Note: the PDK is modified. The flow below ran on ASAP7 with modified .lib files, in which the cells' delays, pin capacitances and power were randomly rescaled. The results are therefore not those of the original ASAP7. The other PDK files (.lef, .gds, wire RC) are unchanged.

**src/rtl/mem_req_initiator_if.sv**
```systemverilog
// rtl/mem_req_initiator_if.sv - cache-side request/response and memory-side message bus bundle
interface mem_req_initiator_if #(
    parameter int DATA_WIDTH    = 32,
    parameter int ADDRESS_WIDTH = 32,
    parameter int MSG_BITS      = 4
);
    logic                     req_valid;
    logic                     req_ready;
    logic                     req_write;
    logic [ADDRESS_WIDTH-1:0] req_address;
    logic [DATA_WIDTH-1:0]    req_data;

    logic                     resp_valid;
    logic                     resp_write;
    logic [ADDRESS_WIDTH-1:0] resp_address;
    logic [DATA_WIDTH-1:0]    resp_data;

    logic [MSG_BITS-1:0]      mem_msg_out;
    logic [ADDRESS_WIDTH-1:0] mem_address_out;
    logic [DATA_WIDTH-1:0]    mem_data_out;
    logic [MSG_BITS-1:0]      mem_msg_in;
    logic [ADDRESS_WIDTH-1:0] mem_address_in;
    logic [DATA_WIDTH-1:0]    mem_data_in;

    logic                     busy;
    logic                     timeout_error;

    modport slave (
        input  req_valid, req_write, req_address, req_data,
        input  mem_msg_in, mem_address_in, mem_data_in,
        output req_ready,
        output resp_valid, resp_write, resp_address, resp_data,
        output mem_msg_out, mem_address_out, mem_data_out,
        output busy, timeout_error
    );

    modport master (
        output req_valid, req_write, req_address, req_data,
        output mem_msg_in, mem_address_in, mem_data_in,
        input  req_ready,
        input  resp_valid, resp_write, resp_address, resp_data,
        input  mem_msg_out, mem_address_out, mem_data_out,
        input  busy, timeout_error
    );
endinterface

```
**src/rtl/mem_req_initiator.sv**
```systemverilog
// rtl/mem_req_initiator.sv - queued read-fill/write-back initiator for one main_memory port
module mem_req_initiator #(
    parameter int DATA_WIDTH     = 32,
    parameter int ADDRESS_WIDTH  = 32,
    parameter int MSG_BITS       = 4,
    parameter int QUEUE_DEPTH    = 4,
    parameter int TIMEOUT_CYCLES = 256
) (
    input  logic                clock,
    input  logic                reset,
    mem_req_initiator_if.slave  bus
);
    localparam logic [MSG_BITS-1:0] NO_REQ   = MSG_BITS'(0);
    localparam logic [MSG_BITS-1:0] R_REQ    = MSG_BITS'(1);
    localparam logic [MSG_BITS-1:0] WB_REQ   = MSG_BITS'(2);
    localparam logic [MSG_BITS-1:0] MEM_RESP = MSG_BITS'(10);

    localparam int PW = $clog2(QUEUE_DEPTH);
    localparam int CW = (TIMEOUT_CYCLES > 0) ? $clog2(TIMEOUT_CYCLES + 1) : 1;
    localparam logic [CW-1:0] T_LIM  = CW'(TIMEOUT_CYCLES);
    localparam logic [PW:0]   Q_FULL = (PW+1)'(QUEUE_DEPTH);

    typedef enum logic {S_IDLE, S_WAIT} state_t;

    logic                     q_write   [QUEUE_DEPTH];
    logic [ADDRESS_WIDTH-1:0] q_address [QUEUE_DEPTH];
    logic [DATA_WIDTH-1:0]    q_data    [QUEUE_DEPTH];
    logic [PW-1:0]            wr_ptr, rd_ptr;
    logic [PW:0]              count;
    logic                     full, empty, push, pop;

    state_t                   state_q, state_d;
    logic [MSG_BITS-1:0]      msg_q, msg_d;
    logic [ADDRESS_WIDTH-1:0] maddr_q, maddr_d;
    logic [DATA_WIDTH-1:0]    mdata_q, mdata_d;
    logic                     rvalid_q, rvalid_d;
    logic                     rwrite_q, rwrite_d;
    logic [ADDRESS_WIDTH-1:0] raddr_q, raddr_d;
    logic [DATA_WIDTH-1:0]    rdata_q, rdata_d;
    logic [CW-1:0]            cnt_q, cnt_d;
    logic                     terr_q, terr_d;
    logic                     match;

    assign full  = (count == Q_FULL);
    assign empty = (count == '0);
    // Gated by reset so the cache sees no room while the block is held in reset.
    assign bus.req_ready = reset && !full;
    assign push  = bus.req_valid && bus.req_ready;

    always_ff @(posedge clock) begin
        if (push) begin
            q_write[wr_ptr]   <= bus.req_write;
            q_address[wr_ptr] <= bus.req_address;
            q_data[wr_ptr]    <= bus.req_data;
        end
    end

    always_ff @(posedge clock or negedge reset) begin
        if (!reset) begin
            wr_ptr <= '0;
            rd_ptr <= '0;
            count  <= '0;
        end else begin
            if (push) wr_ptr <= wr_ptr + 1'b1;
            if (pop)  rd_ptr <= rd_ptr + 1'b1;
            case ({push, pop})
                2'b10:   count <= count + 1'b1;
                2'b01:   count <= count - 1'b1;
                default: count <= count;
            endcase
        end
    end

    assign match = (bus.mem_msg_in == MEM_RESP) && (bus.mem_address_in == maddr_q);

    always_comb begin
        state_d  = state_q;
        msg_d    = msg_q;
        maddr_d  = maddr_q;
        mdata_d  = mdata_q;
        rvalid_d = 1'b0;
        rwrite_d = 1'b0;
        raddr_d  = '0;
        rdata_d  = '0;
        cnt_d    = cnt_q;
        terr_d   = terr_q;
        pop      = 1'b0;
        case (state_q)
            S_IDLE: begin
                if (!empty) begin
                    msg_d   = q_write[rd_ptr] ? WB_REQ : R_REQ;
                    maddr_d = q_address[rd_ptr];
                    mdata_d = q_write[rd_ptr] ? q_data[rd_ptr] : '0;
                    cnt_d   = '0;
                    state_d = S_WAIT;
                end
            end
            S_WAIT: begin
                // The head stays queued until memory answers, so it still describes the request.
                if (match) begin
                    pop      = 1'b1;
                    msg_d    = NO_REQ;
                    maddr_d  = '0;
                    mdata_d  = '0;
                    rvalid_d = 1'b1;
                    rwrite_d = q_write[rd_ptr];
                    raddr_d  = maddr_q;
                    rdata_d  = q_write[rd_ptr] ? '0 : bus.mem_data_in;
                    cnt_d    = '0;
                    state_d  = S_IDLE;
                end else if ((TIMEOUT_CYCLES != 0) && (cnt_q != T_LIM)) begin
                    cnt_d = cnt_q + 1'b1;
                    if (cnt_d == T_LIM) terr_d = 1'b1;
                end
            end
            default: state_d = S_IDLE;
        endcase
    end

    always_ff @(posedge clock or negedge reset) begin
        if (!reset) begin
            state_q  <= S_IDLE;
            msg_q    <= NO_REQ;
            maddr_q  <= '0;
            mdata_q  <= '0;
            rvalid_q <= 1'b0;
            rwrite_q <= 1'b0;
            raddr_q  <= '0;
            rdata_q  <= '0;
            cnt_q    <= '0;
            terr_q   <= 1'b0;
        end else begin
            state_q  <= state_d;
            msg_q    <= msg_d;
            maddr_q  <= maddr_d;
            mdata_q  <= mdata_d;
            rvalid_q <= rvalid_d;
            rwrite_q <= rwrite_d;
            raddr_q  <= raddr_d;
            rdata_q  <= rdata_d;
            cnt_q    <= cnt_d;
            terr_q   <= terr_d;
        end
    end

    assign bus.mem_msg_out     = msg_q;
    assign bus.mem_address_out = maddr_q;
    assign bus.mem_data_out    = mdata_q;
    assign bus.resp_valid      = rvalid_q;
    assign bus.resp_write      = rwrite_q;
    assign bus.resp_address    = raddr_q;
    assign bus.resp_data       = rdata_q;
    assign bus.timeout_error   = terr_q;
    assign bus.busy            = !empty || (state_q != S_IDLE);
endmodule

```
**src/flat_wrapper.sv**
```systemverilog
// flat-port wrapper written by rule: the top's interface ports become plain ports
module mem_req_initiator_flat 
#(
    parameter int DATA_WIDTH     = 32,
    parameter int ADDRESS_WIDTH  = 32,
    parameter int MSG_BITS       = 4,
    parameter int QUEUE_DEPTH    = 4,
    parameter int TIMEOUT_CYCLES = 256
)
  (clock, reset, bus_req_valid, bus_req_write, bus_req_address, bus_req_data, bus_mem_msg_in, bus_mem_address_in, bus_mem_data_in, bus_req_ready, bus_resp_valid, bus_resp_write, bus_resp_address, bus_resp_data, bus_mem_msg_out, bus_mem_address_out, bus_mem_data_out, bus_busy, bus_timeout_error);
  mem_req_initiator_if #(.DATA_WIDTH(DATA_WIDTH), .ADDRESS_WIDTH(ADDRESS_WIDTH), .MSG_BITS(MSG_BITS)) bus_i ();
  input  logic clock;
  input  logic reset;
  input wire logic [$bits(bus_i.req_valid)-1:0] bus_req_valid;
  input wire logic [$bits(bus_i.req_write)-1:0] bus_req_write;
  input wire logic [$bits(bus_i.req_address)-1:0] bus_req_address;
  input wire logic [$bits(bus_i.req_data)-1:0] bus_req_data;
  input wire logic [$bits(bus_i.mem_msg_in)-1:0] bus_mem_msg_in;
  input wire logic [$bits(bus_i.mem_address_in)-1:0] bus_mem_address_in;
  input wire logic [$bits(bus_i.mem_data_in)-1:0] bus_mem_data_in;
  output wire logic [$bits(bus_i.req_ready)-1:0] bus_req_ready;
  output wire logic [$bits(bus_i.resp_valid)-1:0] bus_resp_valid;
  output wire logic [$bits(bus_i.resp_write)-1:0] bus_resp_write;
  output wire logic [$bits(bus_i.resp_address)-1:0] bus_resp_address;
  output wire logic [$bits(bus_i.resp_data)-1:0] bus_resp_data;
  output wire logic [$bits(bus_i.mem_msg_out)-1:0] bus_mem_msg_out;
  output wire logic [$bits(bus_i.mem_address_out)-1:0] bus_mem_address_out;
  output wire logic [$bits(bus_i.mem_data_out)-1:0] bus_mem_data_out;
  output wire logic [$bits(bus_i.busy)-1:0] bus_busy;
  output wire logic [$bits(bus_i.timeout_error)-1:0] bus_timeout_error;
  assign bus_i.req_valid = bus_req_valid;
  assign bus_i.req_write = bus_req_write;
  assign bus_i.req_address = bus_req_address;
  assign bus_i.req_data = bus_req_data;
  assign bus_i.mem_msg_in = bus_mem_msg_in;
  assign bus_i.mem_address_in = bus_mem_address_in;
  assign bus_i.mem_data_in = bus_mem_data_in;
  assign bus_req_ready = bus_i.req_ready;
  assign bus_resp_valid = bus_i.resp_valid;
  assign bus_resp_write = bus_i.resp_write;
  assign bus_resp_address = bus_i.resp_address;
  assign bus_resp_data = bus_i.resp_data;
  assign bus_mem_msg_out = bus_i.mem_msg_out;
  assign bus_mem_address_out = bus_i.mem_address_out;
  assign bus_mem_data_out = bus_i.mem_data_out;
  assign bus_busy = bus_i.busy;
  assign bus_timeout_error = bus_i.timeout_error;
  mem_req_initiator #(.DATA_WIDTH(DATA_WIDTH), .ADDRESS_WIDTH(ADDRESS_WIDTH), .MSG_BITS(MSG_BITS), .QUEUE_DEPTH(QUEUE_DEPTH), .TIMEOUT_CYCLES(TIMEOUT_CYCLES)) u_core (.clock(clock), .reset(reset), .bus(bus_i));
endmodule
```
**config.mk**
```make
export PLATFORM = asap7
export DESIGN_NAME = mem_req_initiator_flat
export DESIGN_NICKNAME = d
export VERILOG_FILES = /design/src/rtl/mem_req_initiator_if.sv /design/src/rtl/mem_req_initiator.sv /design/src/flat_wrapper.sv
export SDC_FILE = /design/constraint.sdc
export NUM_CORES = 1
export LEC_CHECK = 0
export BUFFER_PORTS_ARGS = -buffer_cell BUFx2_ASAP7_75t_R
export CORE_MARGIN = 3
export CORE_UTILIZATION = 40
export CORNER = WC
export DETAILED_ROUTE_END_ITERATION = 8
export SLEW_MARGIN = 20
export SYNTH_ARGS = -nofsm -noshare
export SYNTH_HDL_FRONTEND = slang
export SYNTH_SLANG_ARGS = --single-unit
export WC_NLDM_LIB_FILES = /design/modified/asap7sc7p5t_AO_RVT_SS_nldm_211120.lib /design/modified/asap7sc7p5t_INVBUF_RVT_SS_nldm_220122.lib /design/modified/asap7sc7p5t_OA_RVT_SS_nldm_211120.lib /design/modified/asap7sc7p5t_SIMPLE_RVT_SS_nldm_211120.lib /design/modified/asap7sc7p5t_SEQ_RVT_SS_nldm_220123.lib
```
**constraint.sdc**
```tcl
# times in ps, capacitances in fF
create_clock -name clock -period 2010 [get_ports clock]
set_input_delay 402 -clock clock [delete_from_list [all_inputs] [get_ports clock]]
set_output_delay 402 -clock clock [all_outputs]
set_load 1 [all_outputs]
```
**asap7_excerpts/config.mk**
```make
# Some lines of asap7/config.mk
# A value set with ?= is a default, which the design's own settings replace.
export DONT_USE_CELLS          = *x1p*_ASAP7* *xp*_ASAP7*
export DONT_USE_CELLS          += SDF* ICG*
export IO_PLACER_H             ?= M4
export IO_PLACER_V             ?= M5
export MIN_ROUTING_LAYER       ?= M2
export MIN_CLK_ROUTING_LAYER   ?= M4
export MAX_ROUTING_LAYER       ?= M7
```
**asap7_excerpts/tech.lef**
```lef
# Some lines of asap7/lef/asap7_tech_1x_201209.lef
LAYER M2
  TYPE ROUTING ;
  DIRECTION HORIZONTAL ;
  WIDTH 0.018 ;
  PITCH 0.045 0.036 ;
END M2
LAYER M3
  TYPE ROUTING ;
  DIRECTION VERTICAL ;
  PITCH 0.036 ;
  WIDTH 0.018 ;
END M3
LAYER M4
  TYPE ROUTING ;
  DIRECTION HORIZONTAL ;
  PITCH 0.048 ;
  WIDTH 0.024 ;
END M4
LAYER M5
  TYPE ROUTING ;
  DIRECTION VERTICAL ;
  PITCH 0.048 ;
  WIDTH 0.024 ;
END M5
LAYER M6
  TYPE ROUTING ;
  DIRECTION HORIZONTAL ;
  PITCH 0.064 ;
  WIDTH 0.032 ;
END M6
LAYER M7
  TYPE ROUTING ;
  DIRECTION VERTICAL ;
  PITCH 0.064 ;
  WIDTH 0.032 ;
  TYPE ROUTING ;
  DIRECTION VERTICAL ;
END M7
# Some lines of asap7/lef/asap7sc7p5t_28_R_1x_220121a.lef
SITE asap7sc7p5t
  CLASS CORE ;
  SIZE 0.054 BY 0.270 ;
END asap7sc7p5t
```
**asap7_excerpts/setRC.tcl**
```tcl
# Some lines of asap7/setRC.tcl
# kohm/um and fF/um, for estimates until the routed wires are extracted.
set_layer_rc -layer M2 -resistance 4.62311E-02 -capacitance 1.84542E-01
set_layer_rc -layer M3 -resistance 3.63251E-02 -capacitance 1.53955E-01
set_layer_rc -layer M4 -resistance 2.03083E-02 -capacitance 1.89434E-01
set_layer_rc -layer M5 -resistance 1.93005E-02 -capacitance 1.71593E-01
set_layer_rc -layer M6 -resistance 1.18619E-02 -capacitance 1.76146E-01
set_layer_rc -layer M7 -resistance 1.25311E-02 -capacitance 1.47030E-01
set_wire_rc -signal -resistance 3.23151E-02 -capacitance 1.73323E-01
set_wire_rc -clock -resistance 5.13971E-02 -capacitance 1.44549E-01
```
**asap7_excerpts/modified/cells.lib**
```liberty
/* Modified .lib (not the original ASAP7 values) */
/* An excerpt, not the whole library; the values are the modified ones that the flow read. It holds,
   for a selection of cell families, the type with the most instances after synthesis of run 1. It
   also covers part of the worst setup path after layout of run 1. Delay tables are given for some
   arcs of that path, cut to the rows and columns near its slews and loads. Of an arc's conditions,
   only those that set its delay on the path are kept. The other tables are samples, cut to their
   first index points. Units and nominal conditions, the same in each file, are given once. Other
   cells, attributes and tables are omitted. */
/* /design/modified/asap7sc7p5t_AO_RVT_SS_nldm_211120.lib (modified) */
library (asap7sc7p5t_AO_RVT_SS_nldm_211120) {
  delay_model : table_lookup;
  capacitive_load_unit (1,ff);
  leakage_power_unit : "1pW";
  time_unit : "1ps";
  voltage_unit : "1V";
  input_threshold_pct_fall : 50;
  input_threshold_pct_rise : 50;
  nom_voltage : 0.63;
  output_threshold_pct_fall : 50;
  output_threshold_pct_rise : 50;
  slew_lower_threshold_pct_fall : 10;
  slew_lower_threshold_pct_rise : 10;
  slew_upper_threshold_pct_fall : 90;
  slew_upper_threshold_pct_rise : 90;
  lu_table_template (delay_template_7x7_x1) {
    variable_1 : input_net_transition;
    variable_2 : total_output_net_capacitance;
  }
  power_lut_template (power_template_7x7_x1) {
    variable_1 : input_transition_time;
    variable_2 : total_output_net_capacitance;
  }
  cell (AO21x1_ASAP7_75t_R) {
    area : 0.08748;
    leakage_power () {
      value : 3717.68;
    }
    pin (Y) {
      direction : output;
      function : "(A1 * A2) + (B)";
      internal_power () {
        related_pin : "B";
        when : "(!A1 * !A2)";
        rise_power (power_template_7x7_x1) {
          index_1 ("5, 10");
          index_2 ("0.72, 1.44");
          values ( \
            "0.102384, 0.105742", \
            "0.0994179, 0.102906" \
          );
        }
      }
    }
    pin (A1) {
      direction : input;
      capacitance : 0.519651;
      rise_capacitance : 0.519651;
      fall_capacitance : 0.512131;
    }
    pin (A2) {
      direction : input;
      capacitance : 0.533535;
      rise_capacitance : 0.533294;
      fall_capacitance : 0.533535;
    }
    pin (B) {
      direction : input;
      capacitance : 0.534432;
      rise_capacitance : 0.530594;
      fall_capacitance : 0.534432;
    }
  }
  cell (AO21x2_ASAP7_75t_R) {
    area : 0.10206;
    pin (Y) {
      direction : output;
      function : "(A1 * A2) + (B)";
      timing () {
        related_pin : "A2";
        timing_sense : positive_unate;
        timing_type : combinational;
        cell_fall (delay_template_7x7_x1) {
          index_1 ("20, 40, 80, 160");
          index_2 ("2.88, 5.76");
          values ( \
            "89.7745, 107.067", \
            "102.073, 118.808", \
            "123.03, 140.811", \
            "150.793, 169.041" \
          );
        }
      }
    }
    pin (A1) {
      direction : input;
      capacitance : 0.520103;
      rise_capacitance : 0.520103;
      fall_capacitance : 0.513104;
    }
    pin (A2) {
      direction : input;
      capacitance : 0.534983;
      rise_capacitance : 0.534983;
      fall_capacitance : 0.534878;
    }
    pin (B) {
      direction : input;
      capacitance : 0.535591;
      rise_capacitance : 0.531799;
      fall_capacitance : 0.535591;
    }
  }
}
/* /design/modified/asap7sc7p5t_INVBUF_RVT_SS_nldm_220122.lib (modified) */
library (asap7sc7p5t_INVBUF_RVT_SS_nldm_211120) {
  lu_table_template (delay_template_7x7_x1) {
    variable_1 : input_net_transition;
    variable_2 : total_output_net_capacitance;
  }
  cell (BUFx2_ASAP7_75t_R) {
    area : 0.0729;
    leakage_power () {
      value : 2960.86;
    }
    pin (Y) {
      direction : output;
      function : "A";
    }
    pin (A) {
      direction : input;
      capacitance : 0.430525;
      rise_capacitance : 0.430525;
      fall_capacitance : 0.430419;
    }
  }
  cell (BUFx3_ASAP7_75t_R) {
    area : 0.08748;
    pin (Y) {
      direction : output;
      function : "A";
      timing () {
        related_pin : "A";
        timing_sense : positive_unate;
        timing_type : combinational;
        cell_rise (delay_template_7x7_x1) {
          index_1 ("20, 40");
          index_2 ("11.52, 23.04");
          values ( \
            "78.8462, 117.8", \
            "89.3799, 128.386" \
          );
        }
      }
    }
    pin (A) {
      direction : input;
      capacitance : 0.499551;
      rise_capacitance : 0.499508;
      fall_capacitance : 0.499551;
    }
  }
  cell (INVx1_ASAP7_75t_R) {
    area : 0.04374;
    leakage_power () {
      value : 1272.88;
    }
    pin (Y) {
      direction : output;
      function : "!A";
      timing () {
        related_pin : "A";
        timing_sense : negative_unate;
        timing_type : combinational;
        cell_rise (delay_template_7x7_x1) {
          index_1 ("5, 10, 20");
          index_2 ("0.72, 1.44, 2.88");
          values ( \
            "11.5258, 16.963, 27.6993", \
            "13.5784, 19.0531, 29.8017", \
            "17.6436, 23.2334, 34.0061" \
          );
        }
      }
    }
    pin (A) {
      direction : input;
      capacitance : 0.630855;
      rise_capacitance : 0.630855;
      fall_capacitance : 0.630142;
    }
  }
}
/* /design/modified/asap7sc7p5t_OA_RVT_SS_nldm_211120.lib (modified) */
library (asap7sc7p5t_OA_RVT_SS_nldm_211120) {
  lu_table_template (delay_template_7x7_x1) {
    variable_1 : input_net_transition;
    variable_2 : total_output_net_capacitance;
  }
  cell (OA211x2_ASAP7_75t_R) {
    area : 0.11664;
    leakage_power () {
      value : 4332.31;
    }
    pin (Y) {
      direction : output;
      function : "(A1 * B * C) + (A2 * B * C)";
    }
    pin (A1) {
      direction : input;
      capacitance : 0.425367;
      rise_capacitance : 0.423051;
      fall_capacitance : 0.425367;
    }
    pin (A2) {
      direction : input;
      capacitance : 0.452519;
      rise_capacitance : 0.452519;
      fall_capacitance : 0.452096;
    }
    pin (B) {
      direction : input;
      capacitance : 0.343045;
      rise_capacitance : 0.343045;
      fall_capacitance : 0.338339;
    }
    pin (C) {
      direction : input;
      capacitance : 0.352647;
      rise_capacitance : 0.352647;
      fall_capacitance : 0.346173;
    }
  }
  cell (OAI21x1_ASAP7_75t_R) {
    area : 0.11664;
    pin (Y) {
      direction : output;
      function : "(!A1 * !A2) + (!B)";
      timing () {
        related_pin : "B";
        timing_sense : negative_unate;
        timing_type : combinational;
        when : "(!A1 * A2)";
        cell_fall (delay_template_7x7_x1) {
          index_1 ("20, 40");
          index_2 ("0.72, 1.44, 2.88");
          values ( \
            "20.0282, 24.1347, 31.9822", \
            "26.1257, 31.4841, 40.4891" \
          );
        }
      }
    }
    pin (A1) {
      direction : input;
      capacitance : 0.966546;
      rise_capacitance : 0.966546;
      fall_capacitance : 0.957371;
    }
    pin (A2) {
      direction : input;
      capacitance : 0.821905;
      rise_capacitance : 0.821905;
      fall_capacitance : 0.820149;
    }
    pin (B) {
      direction : input;
      capacitance : 1.09751;
      rise_capacitance : 1.09664;
      fall_capacitance : 1.09751;
    }
  }
}
/* /design/modified/asap7sc7p5t_SIMPLE_RVT_SS_nldm_211120.lib (modified) */
library (asap7sc7p5t_SIMPLE_RVT_SS_nldm_211120) {
  lu_table_template (delay_template_7x7_x1) {
    variable_1 : input_net_transition;
    variable_2 : total_output_net_capacitance;
  }
  power_lut_template (power_template_7x7_x1) {
    variable_1 : input_transition_time;
    variable_2 : total_output_net_capacitance;
  }
  cell (AND2x2_ASAP7_75t_R) {
    area : 0.08748;
    leakage_power () {
      value : 3184.43;
    }
    pin (Y) {
      direction : output;
      function : "(A * B)";
    }
    pin (A) {
      direction : input;
      capacitance : 0.375897;
      rise_capacitance : 0.375897;
      fall_capacitance : 0.367209;
    }
    pin (B) {
      direction : input;
      capacitance : 0.411926;
      rise_capacitance : 0.411506;
      fall_capacitance : 0.411926;
    }
  }
  cell (AND5x1_ASAP7_75t_R) {
    area : 0.11664;
    pin (Y) {
      direction : output;
      function : "(A * B * C * D * E)";
      timing () {
        related_pin : "E";
        timing_sense : positive_unate;
        timing_type : combinational;
        cell_rise (delay_template_7x7_x1) {
          index_1 ("40, 80");
          index_2 ("5.76, 11.52, 23.04");
          values ( \
            "125.585, 173.962, 268.568", \
            "132.576, 180.968, 275.593" \
          );
        }
      }
    }
    pin (A) {
      direction : input;
      capacitance : 0.40406;
      rise_capacitance : 0.402593;
      fall_capacitance : 0.40406;
    }
    pin (B) {
      direction : input;
      capacitance : 0.363792;
      rise_capacitance : 0.363792;
      fall_capacitance : 0.355847;
    }
    pin (C) {
      direction : input;
      capacitance : 0.36268;
      rise_capacitance : 0.36268;
      fall_capacitance : 0.353317;
    }
    pin (D) {
      direction : input;
      capacitance : 0.362438;
      rise_capacitance : 0.362438;
      fall_capacitance : 0.353595;
    }
    pin (E) {
      direction : input;
      capacitance : 0.394375;
      rise_capacitance : 0.394375;
      fall_capacitance : 0.383605;
    }
  }
  cell (NAND2x1_ASAP7_75t_R) {
    area : 0.08748;
    leakage_power () {
      value : 1325.87;
    }
    pin (Y) {
      direction : output;
      function : "(!A) + (!B)";
      timing () {
        related_pin : "A";
        timing_sense : negative_unate;
        timing_type : combinational;
        cell_rise (delay_template_7x7_x1) {
          index_1 ("5, 10");
          index_2 ("0.72, 1.44, 2.88");
          values ( \
            "21.4366, 28.2339, 41.542", \
            "23.7912, 30.6469, 44.0102" \
          );
        }
      }
    }
    pin (A) {
      direction : input;
      capacitance : 1.02664;
      rise_capacitance : 1.02664;
      fall_capacitance : 0.990586;
    }
    pin (B) {
      direction : input;
      capacitance : 1.02613;
      rise_capacitance : 1.02603;
      fall_capacitance : 1.02613;
    }
  }
  cell (NOR2x1_ASAP7_75t_R) {
    area : 0.08748;
    leakage_power () {
      value : 1907.07;
    }
    pin (Y) {
      direction : output;
      function : "(!A * !B)";
      timing () {
        related_pin : "B";
        timing_sense : negative_unate;
        timing_type : combinational;
        cell_rise (delay_template_7x7_x1) {
          index_1 ("40, 80, 160");
          index_2 ("0.72, 1.44, 2.88");
          values ( \
            "23.977, 31.4284, 43.2436", \
            "29.7371, 39.5373, 55.5305", \
            "36.1507, 49.5197, 70.8329" \
          );
        }
      }
      internal_power () {
        related_pin : "B";
        rise_power (power_template_7x7_x1) {
          index_1 ("5, 10");
          index_2 ("0.72, 1.44, 2.88");
          values ( \
            "0.236363, 0.239803, 0.241692", \
            "0.230026, 0.234152, 0.237604" \
          );
        }
      }
    }
    pin (A) {
      direction : input;
      capacitance : 0.977813;
      rise_capacitance : 0.949616;
      fall_capacitance : 0.977813;
    }
    pin (B) {
      direction : input;
      capacitance : 0.99388;
      rise_capacitance : 0.99388;
      fall_capacitance : 0.992088;
    }
  }
  cell (OR2x2_ASAP7_75t_R) {
    area : 0.08748;
    leakage_power () {
      value : 2212.33;
    }
    pin (Y) {
      direction : output;
      function : "(A) + (B)";
      timing () {
        related_pin : "A";
        timing_sense : positive_unate;
        timing_type : combinational;
        cell_rise (delay_template_7x7_x1) {
          index_1 ("160, 320");
          index_2 ("1.44, 2.88");
          values ( \
            "108.367, 117.867", \
            "144.555, 155.232" \
          );
        }
      }
    }
    pin (A) {
      direction : input;
      capacitance : 0.501416;
      rise_capacitance : 0.492522;
      fall_capacitance : 0.501416;
    }
    pin (B) {
      direction : input;
      capacitance : 0.51603;
      rise_capacitance : 0.51603;
      fall_capacitance : 0.514964;
    }
  }
  cell (TIEHIx1_ASAP7_75t_R) {
    area : 0.04374;
    leakage_power () {
      value : 1.38808;
    }
    pin (H) {
      direction : output;
      function : "1";
    }
  }
  cell (XOR2x2_ASAP7_75t_R) {
    area : 0.16038;
    leakage_power () {
      value : 5266.45;
    }
    pin (Y) {
      direction : output;
      function : "(A * !B) + (!A * B)";
      timing () {
        related_pin : "A";
        timing_sense : positive_unate;
        timing_type : combinational;
        when : "!B";
        cell_rise (delay_template_7x7_x1) {
          index_1 ("5, 10");
          index_2 ("1.44, 2.88");
          values ( \
            "66.413, 78.6884", \
            "69.3415, 81.5906" \
          );
        }
      }
    }
    pin (A) {
      direction : input;
      capacitance : 0.838782;
      rise_capacitance : 0.775672;
      fall_capacitance : 0.838782;
    }
    pin (B) {
      direction : input;
      capacitance : 0.892144;
      rise_capacitance : 0.892144;
      fall_capacitance : 0.88422;
    }
  }
}
/* /design/modified/asap7sc7p5t_SEQ_RVT_SS_nldm_220123.lib (modified) */
library (asap7sc7p5t_SEQ_RVT_SS_nldm_220123) {
  lu_table_template (delay_template_7x7) {
    variable_1 : input_net_transition;
    variable_2 : total_output_net_capacitance;
  }
  power_lut_template (passive_power_template_7x1) {
    variable_1 : input_transition_time;
  }
  cell (DFFASRHQNx1_ASAP7_75t_R) {
    area : 0.37908;
    pin (QN) {
      direction : output;
      function : "IQN";
      timing () {
        related_pin : "CLK";
        timing_sense : non_unate;
        timing_type : rising_edge;
        cell_rise (delay_template_7x7) {
          index_1 ("10, 20, 40");
          index_2 ("0.72, 1.44");
          values ( \
            "91.9312, 101.624", \
            "96.356, 106.058", \
            "104.618, 114.295" \
          );
        }
      }
    }
    pin (CLK) {
      direction : input;
      capacitance : 0.368885;
      rise_capacitance : 0.368885;
      fall_capacitance : 0.368387;
    }
    pin (D) {
      direction : input;
      capacitance : 0.448639;
      rise_capacitance : 0.448639;
      fall_capacitance : 0.443439;
    }
    pin (RESETN) {
      direction : input;
      capacitance : 0.598421;
      rise_capacitance : 0.598421;
      fall_capacitance : 0.595906;
    }
    pin (SETN) {
      direction : input;
      capacitance : 0.872448;
      rise_capacitance : 0.872448;
      fall_capacitance : 0.872015;
    }
    ff (IQN,IQNN) {
      clear : "!SETN";
      clocked_on : "CLK";
      next_state : "!D";
      preset : "!RESETN";
    }
  }
  cell (DFFHQNx1_ASAP7_75t_R) {
    area : 0.2916;
    leakage_power () {
      value : 4250.12;
    }
    pin (QN) {
      direction : output;
      function : "IQN";
    }
    pin (CLK) {
      direction : input;
      capacitance : 0.379642;
      rise_capacitance : 0.379582;
      fall_capacitance : 0.379642;
      internal_power () {
        when : "(!D * !QN)";
        fall_power (passive_power_template_7x1) {
          index_1 ("5, 10, 20");
          values ( \
            "0.424224, 0.422247, 0.418396" \
          );
        }
      }
    }
    pin (D) {
      direction : input;
      capacitance : 0.446017;
      rise_capacitance : 0.446017;
      fall_capacitance : 0.440858;
    }
    ff (IQN,IQNN) {
      clocked_on : "CLK";
      next_state : "!D";
    }
  }
}
```
The following results are with the modified .lib, not the original.
The excerpt's cells in the synthesized netlist of run 1
{"lib_cell": "AO21x1", "count": 389, "total_area_um2": 34.030}
{"lib_cell": "DFFHQNx1", "count": 260, "total_area_um2": 75.816}
{"lib_cell": "NOR2x1", "count": 245, "total_area_um2": 21.433}
{"lib_cell": "INVx1", "count": 245, "total_area_um2": 10.716}
{"lib_cell": "DFFASRHQNx1", "count": 150, "total_area_um2": 56.862}
{"lib_cell": "AND2x2", "count": 127, "total_area_um2": 11.110}
{"lib_cell": "NAND2x1", "count": 82, "total_area_um2": 7.173}
{"lib_cell": "BUFx2", "count": 81, "total_area_um2": 5.905}
{"lib_cell": "OA211x2", "count": 67, "total_area_um2": 7.815}
{"lib_cell": "BUFx3", "count": 66, "total_area_um2": 5.774}
{"lib_cell": "OAI21x1", "count": 26, "total_area_um2": 3.033}
{"lib_cell": "OR2x2", "count": 25, "total_area_um2": 2.187}
{"lib_cell": "XOR2x2", "count": 14, "total_area_um2": 2.245}
{"lib_cell": "AND5x1", "count": 7, "total_area_um2": 0.816}
{"lib_cell": "TIEHIx1", "count": 1, "total_area_um2": 0.044}
{"lib_cell": "other types (26)", "count": 172, "total_area_um2": 21.447}
{"lib_cell": "all cells", "count": 1957, "total_area_um2": 266.406}

Cell delays on the worst setup path of the routed design of run 1
Extracted parasitics: loads include the wires, and delays are computed at the effective capacitance, not at the whole load.
{"block": "layout_path_start", "path_kind": "register -> register", "launch_clock_arrival_ps": 222.2}
{"lib_cell": "DFFASRHQNx1", "arc": "CLK to QN", "edge_in_out": "rise to rise", "input_wire_delay_ps": 0.0, "in_slew_ps": 34.5, "fanout": 1, "output_load_fF": 1.03, "arc_delay_ps": 106.5}
{"lib_cell": "BUFx6f", "arc": "A to Y", "edge_in_out": "rise to rise", "input_wire_delay_ps": 0.1, "in_slew_ps": 41.0, "fanout": 50, "output_load_fF": 44.86, "arc_delay_ps": 116.4}
{"lib_cell": "BUFx4", "arc": "A to Y", "edge_in_out": "rise to rise", "input_wire_delay_ps": 21.4, "in_slew_ps": 202.6, "fanout": 38, "output_load_fF": 30.61, "arc_delay_ps": 208.1}
{"lib_cell": "OR2x2", "arc": "A to Y", "edge_in_out": "rise to rise", "input_wire_delay_ps": 5.5, "in_slew_ps": 199.1, "fanout": 1, "output_load_fF": 1.15, "arc_delay_ps": 115.2}
{"lib_cell": "OAI21x1", "arc": "B to Y", "edge_in_out": "rise to fall", "input_wire_delay_ps": 0.1, "in_slew_ps": 36.0, "fanout": 1, "output_load_fF": 0.77, "arc_delay_ps": 25.2}
{"lib_cell": "AO21x2", "arc": "A2 to Y", "edge_in_out": "fall to fall", "input_wire_delay_ps": 0.1, "in_slew_ps": 53.9, "fanout": 3, "output_load_fF": 4.34, "arc_delay_ps": 117.5}
{"lib_cell": "NOR2x1", "arc": "B to Y", "edge_in_out": "fall to rise", "input_wire_delay_ps": 1.6, "in_slew_ps": 72.3, "fanout": 1, "output_load_fF": 1.47, "arc_delay_ps": 38.2}
{"lib_cell": "AND5x1", "arc": "E to Y", "edge_in_out": "rise to rise", "input_wire_delay_ps": 0.2, "in_slew_ps": 53.7, "fanout": 1, "output_load_fF": 0.81, "arc_delay_ps": 86.4}
{"lib_cell": "BUFx3", "arc": "A to Y", "edge_in_out": "rise to rise", "input_wire_delay_ps": 0.1, "in_slew_ps": 34.0, "fanout": 32, "output_load_fF": 18.18, "arc_delay_ps": 103.0}
{"lib_cell": "AND2x2", "arc": "B to Y", "edge_in_out": "rise to rise", "input_wire_delay_ps": 12.3, "in_slew_ps": 159.6, "fanout": 1, "output_load_fF": 0.78, "arc_delay_ps": 74.5}
{"block": "layout_path_end", "t_arrival_ps": 1254.5, "required_time_ps": 2187.3, "setup_slack_ps": 932.8}

The following results are with the modified .lib, not the original.
==> impl_metrics.tcl, run 1 <==
set metrics [dict create \
    status "finished clean" \
    dp_slack_ps 754.5 \
    wl_mm 6.403 \
    wl_per_cell_um 2.534 \
    synthCells 1957 \
    yosys_register_bits 410 \
    layout-drive-gt1-share_pct 26.67 \
    path_clk_slew_ps 35 \
    route.m3.wl_mm 2.755 \
    worst_pin_slew_ps 241.4 \
    wl_m4_um 657 \
    max-vdd-ir-drop_uv 766.9 \
    topRoutingLayerUsed "M7" \
    multi_input_area_um2 107.4 \
    power_density_nw_per_um2 2271 \
    r2r_start "u_core.rd_ptr[0]" \
    layout_min_cycle_time_ps 1077 \
    synth_most_common_cell "AO21x1" \
    design_area_um2 299.3 \
    synth_top_area_share_pct 28.46 \
    fin_cells 2527 \
    synth-async-reset-ratio_pct 36.59 \
    clockRootBuffer "BUFx8" \
    vias 17330 \
    rows 94 \
    h-tree-depth 1 \
    start_kind "register" \
    yosys_warnings 1 \
    synth_flop_cell "DFFHQNx1" \
    rsz0062_at_grt "false" \
    die_h_um 31.81 \
    drv_cap 0 \
    cp_max_fo 50 \
    cp.arrival_ps 1255 \
    grt_pass1_wl_mm 9.309 \
    ctsLongestPathBuffers 3 \
    syn_area_um2 266.4 \
    synth_area_leaders "DFFHQNx1, DFFASRHQNx1, AO21x1" \
    placed_cells 2477 \
    nFillCells 3403 \
    area_growth_pct 12.34 \
    required_ps 2187 \
    dieArea_um2 1012 \
    startpoint "u_core.rd_ptr[0]" \
    hold_path.class "reg2reg" \
    wl_m2_mm 2.534 \
    drtIter0Drc 452 \
    timing.fmax_mhz 928.3 \
    antennaDiodeCount 0 \
    relSlewSlack_pct 24.56 \
    fin_crit_sh_pct 53.59 \
    tns_ps 0 \
    setup_viol 0 \
    post-cts-setup-buffer-count 0 \
    grt_util_all_layers_pct 7.267 \
    hold_viol_final 0 \
    cts_tree "done" \
    cts_resized 0 \
    grt_max_degree 60 \
    cts_made_buffers 26 \
    die_w_um 31.81 \
    gp_congestion 0.5898 \
    ioPinCount 273 \
    yosysUniqueCellTypes 41 \
    start_util_pct 40.75 \
    postCtsHoldBufs 0 \
    dp_hpwl_mm 4.514 \
    placed_area_um2 288.0 \
    clock_skew_ps 19.66 \
    core_area_um2 653.7 \
    final-seq-area_um2 132.7 \
    port_buffers 270 \
    final-max-slew-violation-count 0 \
    nNetsFinal 2407 \
    worst_setup_path_end_kind "register" \
    avgSynthCellArea_um2 0.1361 \
    synthTopCellsByCount "AO21x1, DFFHQNx1, INVx1, NOR2x1, DFFASRHQNx1" \
    clock-sinks 410 \
    worst_slack_ps 932.8 \
    dr.pass1.iters 4 \
    drc 0 \
    vias_per_cell 6.859 \
    gr-total-overflow 0 \
    yosysSeqAreaShare_pct 49.80 \
    leakagePower_nw 5440 \
    worstHoldStart "u_core.bus.timeout_error" \
    synth_area_leader_cell "DFFHQNx1" \
    grt_pass1_vias 15680 \
    drtAntennaViolNets 0 \
    fin_util_pct 45.78 \
    crit_type "reg2reg" \
    clkLatencyLatePin_ps 225 \
]
==> power by group <==
part	total, mW	switching (mW)	internal, mW
Combinational	0.230	0.0806	0.145
Clock	0.142	0.0605	0.0816
Sequential	0.308	0.0457	0.261
Total	0.680	0.187	0.487
==> area by class of cell <==
type	count	share of cell area (%)
Sequential cell	410	44.33
Multi-Input combinational cell	1131	35.88
Timing Repair Buffer	304	8.077
Inverter	246	3.624
Clock buffer	39	3.342
Tap cell	236	2.299
Tie cell	152	2.221
Clock inverter	9	0.2192
==> metal layers <==
layer  vias to the layer above  GRT usage, %
M7                           -             0
M6                           2             0
M5                           2         3.092
M4                         220         2.710
M3                         834         13.27
M2                        9560         16.73
M1                        6715             -
==> cells in the final DEF, fill, tap and decap left out, drive strengths merged, types with 14 or more instances in the layout <==
cell / synthesis / routed
AO21: 389 / 389
BUF: 168 / 343
DFFHQN: 260 / 260
INV: 246 / 255
NOR2: 245 / 245
DFFASRHQN: 150 / 150
TIEHI: 1 / 150
AND2: 128 / 128
NAND2: 82 / 82
OA211: 67 / 67
AND3: 45 / 45
AO32: 32 / 32
XOR2: 27 / 27
OAI21: 26 / 26
OR2: 25 / 25
AOI21: 14 / 14
==> state kept, by name (all words and copies together) (netlist names), 4 cells and up <==
name	flops
u_core.bus.resp_data	32
u_core.bus.mem_data_out	32
u_core.q_write	4
u_core.q_data	128
u_core.q_address	128
u_core.cnt_q	9
u_core.bus.mem_address_out	32
u_core.bus.resp_address	32
==> critical path: stages (launching register included) <==
cell and delay (ps):
DFFASRHQNx1 107, BUFx6f 116, BUFx4 208, OR2x2 115
OAI21x1 25, AO21x2 117, NOR2x1 38, AND5x1 86
BUFx3 103, AND2x2 74
==> final timing paths <==
path / to / slack [ps] / cells after the start
worst max register to register: u_core.bus.resp_data[7] / 933 / 9
worst min register to register: u_core.bus.timeout_error / 100 / 1
max in group asynchronous: u_core.bus.mem_data_out[4] / 1427 / 3
min in group asynchronous: u_core.bus.mem_address_out[8] / 187 / 1
worst min-delay path: u_core.bus.timeout_error / 100 / 1
worst max-delay path: u_core.bus.resp_data[7] / 933 / 9
==> kinds of logic after synthesis <==
family                    count (synthesis)  synth area share [%]
xor gates and xnor gates                 34                 2.118
buffers and inverters                   414                 9.862
DFF                                     410                 49.80
and+or+nand+nor                         553                 18.43
AOI/OAI and AO/OA                       544                 19.75
other                                     2               0.03284
==> per-stage QoR <==
stage / total power [mW] / hold WS, ps
2_1_floorplan: 0.5193 / 96.15
3_3_place_gp: 0.5387 / 102.5
3_5_place_dp: 0.5420 / 101.6
4_1_cts: 0.6822 / 101.5
5_1_grt: 0.7038 / 106.6
6_report: 0.6797 / 100.3
Note: power is estimated with default switching activity, not from simulation.
==> inputs of run 2 (changes only) <==
- clock period: 2010 -> 1075 ps (I/O delays scaled with it)
The following results are with the modified .lib, not the original.
==> run 2 against run 1 <==
Non-clock buffer count is 9 higher. Critical path depth down 4. Sequential power grew 86%. Largest cell class unchanged.
==> impl_metrics.tcl, run 2 (synthesis results as in run 1) <==
set metrics [dict create \
    cts_made_buffers 26 \
    route.m3.wl_mm 2.711 \
    worst_pin_slew_ps 237.5 \
    setup_viol 0 \
    slowest_delay_ps 158 \
    gp_congestion 0.5609 \
    die_h_um 31.81 \
    vias_per_cell 6.824 \
    port_buffers 270 \
    r2r_slack_ps 228 \
    start_util_pct 40.75 \
    timing.fmax_mhz 1161 \
    final_cell_mix "AO21x1, BUFx2, DFFHQNx1" \
    layout_commonest_cell "AO21x1" \
    worst_setup_path_end_kind "primary output" \
    fin_crit_sh_pct 80.12 \
    cp_num_buf_inv 4 \
    area_growth_pct 12.52 \
    grt_max_degree 66 \
    slowest_stage "BUFx3" \
    dieArea_um2 1012 \
    crit_top_cell "BUFx2" \
    dp_hpwl_mm 4.606 \
    largestRegisters "u_core.q_address (128), u_core.q_data (128)" \
    nFillCells 3295 \
    leakagePower_nw 5462 \
    r2r_cells 7 \
    nNetsFinal 2416 \
    drc 0 \
    r2r_start "u_core.count[1]" \
    cp_max_fo 47 \
    critical_path.cell_chain "BUFx2 -> BUFx8 -> BUFx3 -> OA21x2 -> BUFx2" \
    clockRootBuffer "BUFx8" \
    tns_ps 0 \
    core_area_um2 653.7 \
    vias 17310 \
    antennaDiodeCount 0 \
    fin_util_pct 45.85 \
    final-seq-area_um2 132.7 \
    drtAntennaViolNets 0 \
    die_w_um 31.81 \
    grt_pass1_vias 15330 \
    h-tree-depth 1 \
    wl_per_cell_um 2.496 \
    clock_power_share_pct 20.4 \
    hold_path_end "u_core.bus.resp_data[17]" \
    worstHoldStart "bus_mem_data_in[17]" \
    ctsLongestPathBuffers 3 \
    drv_cap 0 \
    final-max-slew-violation-count 0 \
    grt_util_all_layers_pct 7.181 \
    clock_skew_ps 21.94 \
    start_kind "input port" \
    wl_mm 6.330 \
    p_sw_share_pct 27.77 \
    path_delay_family "buffers and inverters" \
    status "finished clean" \
    path_clk_slew_ps 36 \
    crit_type "in2out" \
    layout-drive-gt1-share_pct 26.96 \
    relSlewSlack_pct 25.78 \
    cp.arrival_ps 646 \
    hold_path.class "in2reg" \
    cts_resized 0 \
    power_density_nw_per_um2 4197 \
    required_ps 860 \
    power.switching_uw 349.3 \
    layout_min_cycle_time_ps 861.3 \
    multi_input_area_um2 107.4 \
    p_int_uw 903.2 \
    grt_pass1_wl_mm 9.204 \
    rsz0062_at_grt "false" \
    rows 94 \
    hold_viol_final 0 \
    pwr-share-comb_pct 34.0 \
    pwr-share-seq_pct 45.6 \
    wl_m2_mm 2.484 \
    regToRegEndpoint "u_core.q_data[3][21]" \
    wl_m4_um 707 \
    clkLatencyLatePin_ps 226 \
    drtIter0Drc 329 \
    clock-sinks 410 \
    cts_tree "done" \
    gr-total-overflow 0 \
    max-vdd-ir-drop_uv 1468 \
    ioPinCount 273 \
    whs_path_depth 2 \
    dr.pass1.iters 4 \
]
run 2: changes by cell type in the layout (fill, tap and decap cells not counted), moves of 2 or more:
cell	change
BUFx6f	+11
BUFx3	+4
INVx3	+4
BUFx10	-3
BUFx4	-3
BUFx4f	-3
BUFx2	+2
run 2: what timing repair did:
| item | 4_1_cts | 5_1_grt |
|---|---|---|
| endpoints found under the setup margin | 0 | 0 |
| setup buffers | 0 | 0 |
| endpoints found under the hold margin | 10 | 0 |
| hold buffers | 1 | 0 |
run 2: power by group through the flow:
| stage | Sequential (mW) | Clock (mW) | Combinational, mW |
|---|---|---|---|
| floorplan | 0.576 | 0 | 0.390 |
| global placement | 0.584 | 0 | 0.421 |
| detailed placement | 0.586 | 0 | 0.425 |
| CTS | 0.574 | 0.262 | 0.427 |
| global route | 0.581 | 0.273 | 0.449 |
| finish | 0.574 | 0.257 | 0.427 |
run 2: area by class of cell:
| cell class | instances | area share (%) |
|---|---|---|
| flip-flops and latches | 410 | 44.26 |
| repair buffers | 313 | 8.356 |
| clock inverters | 11 | 0.2627 |
| multi-input cells | 1131 | 35.83 |
| inverters | 246 | 3.619 |
| tie cells | 152 | 2.218 |
| clock buffers | 37 | 3.157 |
| well taps | 236 | 2.296 |
run 2: worst reg2reg max path, stage by stage (launching register included):
cell and delay [ps]:
DFFASRHQNx1 171, NAND2x1 61, OA211x2 98, AND3x1 140, BUFx6f 126, BUFx16f 111
NOR2x1 48, AO21x1 73
run 2: worst max path at each step:
stage,startpoint,endpoint,slack (ps),cells after the start
global route,reset,bus_req_ready,188,5
global placement,bus_mem_address_in[25],u_core.bus.mem_data_out[20],175,8
CTS,reset,bus_req_ready,215,5
detailed placement,bus_mem_address_in[18],u_core.bus.mem_data_out[13],167,8
finish,reset,bus_req_ready,214,5
floorplan,bus_mem_address_in[18],u_core.count[2],302,7
run 2: metal layers:
metal	track usage (%)	part of all wire, %
M7	0	0
M5	2.870	6.7
M6	0	0
M3	13.04	43
M2	16.38	39
M4	3.123	11
run 2: through the flow:
step                cells  power [mW]  setup WS (ps)  hold slack [ps]  instance area, µm²
floorplan            2107      0.9666          302.0            96.15               273.0
global placement     2484       1.005          174.9            102.4               288.8
detailed placement   2486       1.010          166.7            104.6               289.1
CTS                  2535       1.263          214.9            22.26               299.4
global route         2536       1.302          187.8            17.70               299.8
finish               2536       1.258          213.7            32.43               299.8
==> inputs of run 3 (changes only) <==
- clock period: 1075 -> 870 ps (I/O delays scaled with it)
The following results are with the modified .lib, not the original.
==> run 3 against run 2 <==
Count of clock-buffer cells in the layout stayed put. Sequential share of layout area is 0.61 points lower. Routed wire length is 0.90% higher. Power is 25% higher. Setup slack worse by 130 ps. Critical path depth is 1 higher. Core utilization is 0.64 points higher. Die area stayed put. Sequential power is 24% higher. Largest power group unchanged. Sequential cell count stayed put. First-iteration DRC count is 18% higher. Final area is 1.4% higher.
==> impl_metrics.tcl, run 3 (synthesis results as in run 1) <==
set metrics [dict create \
    r2r_start "u_core.rd_ptr[0]" \
    p_int_mw 1.137 \
    setup_viol 0 \
    vias_per_cell 6.755 \
    rsz0062_at_grt "false" \
    vias 17390 \
    area_growth_pct 14.09 \
    slowest_delay_ps 183 \
    fin_cells 2574 \
    cts_tree "done" \
    port_buffers 270 \
    critical_path.cell_chain "BUFx3 -> BUFx6f -> OR2x2 -> OAI21x1 -> AO21x1 -> AO32x1" \
    worst_setup_path_end_kind "register" \
    layout_commonest_cell "AO21x1" \
    dp_hpwl_mm 4.624 \
    die_h_um 31.81 \
    path_clk_slew_ps 35 \
    drtIter0Drc 387 \
    cp_num_buf_inv 2 \
    status "finished clean" \
    timing.fmax_mhz 1273 \
    tns_ps 0 \
    max-vdd-ir-drop_uv 1852 \
    slowest_stage "DFFASRHQNx1" \
    route.m3.wl_mm 2.749 \
    r2r_slack_ps 84 \
    wl_mm 6.387 \
    wl_m2_mm 2.489 \
    nNetsFinal 2454 \
    clkLatencyLatePin_ps 225 \
    path_delay_family "buffers and inverters" \
    fin_crit_sh_pct 90.30 \
    clock-sinks 410 \
    core_area_um2 653.7 \
    hold_path.class "in2reg" \
    cts_made_buffers 26 \
    required_ps 1080 \
    drc 0 \
    rows 94 \
    post-cts-setup-buffer-count 0 \
    final_cell_mix "AO21x1, BUFx2, DFFHQNx1" \
    ioPinCount 273 \
    crit_type "reg2reg" \
    placed_area_um2 289.7 \
    drv_cap 0 \
    pwr-share-seq_pct 44.9 \
    final-max-slew-violation-count 0 \
    dr.pass1.iters 4 \
    leakagePower_nw 5611 \
    worstHoldStart "bus_req_write" \
    start_util_pct 40.75 \
    largestRegisters "u_core.q_address (128), u_core.q_data (128)" \
    clockRootBuffer "BUFx8" \
    design_area_um2 303.9 \
    h-tree-depth 1 \
    final-seq-area_um2 132.7 \
    pwr-share-comb_pct 33.7 \
    postCtsHoldBufs 35 \
    grt_pass1_vias 15580 \
    relSlewSlack_pct 21.47 \
    timing.hold.ws_ps 17.10 \
    antennaDiodeCount 0 \
    cp.arrival_ps 996 \
    clock_power_share_pct 21.4 \
    clock_skew_ps 21.65 \
    wl_per_cell_um 2.481 \
    power_density_nw_per_um2 5188 \
    ctsLongestPathBuffers 3 \
    wl_m4_um 708 \
    hold_viol_final 0 \
    dieArea_um2 1012 \
    startpoint "u_core.rd_ptr[0]" \
    die_w_um 31.81 \
    cp_max_fo 57 \
    worst_pin_slew_ps 251.3 \
    grt_max_degree 58 \
    drtAntennaViolNets 0 \
    grt_util_all_layers_pct 7.261 \
    cts_resized 0 \
    finalPower_mw 1.577 \
    layout_min_cycle_time_ps 785.6 \
    power.switching_uw 434.5 \
    placed_cells 2489 \
    gp_congestion 0.5571 \
    gr-total-overflow 0 \
    p_sw_share_pct 27.56 \
    multi_input_area_um2 107.4 \
    nFillCells 3313 \
    grt_pass1_wl_mm 9.333 \
    layout-drive-gt1-share_pct 28.14 \
    start_kind "register" \
]
==> run 3: through the flow <==
step	setup slack [ps]	util, %
after floorplan	138.0	-
after global routing	65.27	46.49
after detailed placement	60.20	44.31
final	84.40	46.49
after CTS	88.23	46.39
after global placement	66.42	44.31
==> run 3: layout make-up <==
class | count | area share (%)
Multi-Input combinational cell | 1131 | 35.34
Clock inverter | 11 | 0.2686
Tie cell | 152 | 2.187
Timing Repair Buffer | 351 | 9.345
Sequential cell | 410 | 43.65
Inverter | 246 | 3.569
Tap cell | 236 | 2.264
Clock buffer | 37 | 3.377
==> run 3: metal layers <==
layer  track usage, %  vias up  share of wire, %
M1                  -     6809                 -
M2              16.39     9527                39
M3              13.35      829                43
M4              3.074      219                11
M5              2.960        2               6.9
M6                  0        2                 0
M7                  0        -                 0
==> run 3: path summary, 6_finish.rpt <==
check	end	cells past startpoint
worst min-delay path	u_core.q_write[0]	2
max in group asynchronous	u_core.bus.mem_data_out[26]	4
worst min register to register	u_core.bus.timeout_error	1
min in group asynchronous	u_core.bus.resp_address[2]	3
worst max register to register	u_core.bus.mem_data_out[17]	6
worst max-delay path	u_core.bus.mem_data_out[17]	6
==> run 3: power groups by stage <==
stage | Combinational [mW] | Sequential (mW) | Clock, mW
after global routing | 0.559 | 0.717 | 0.358
after global placement | 0.521 | 0.722 | 0
final | 0.531 | 0.709 | 0.337
after CTS | 0.530 | 0.709 | 0.344
after detailed placement | 0.525 | 0.724 | 0
after floorplan | 0.482 | 0.712 | 0
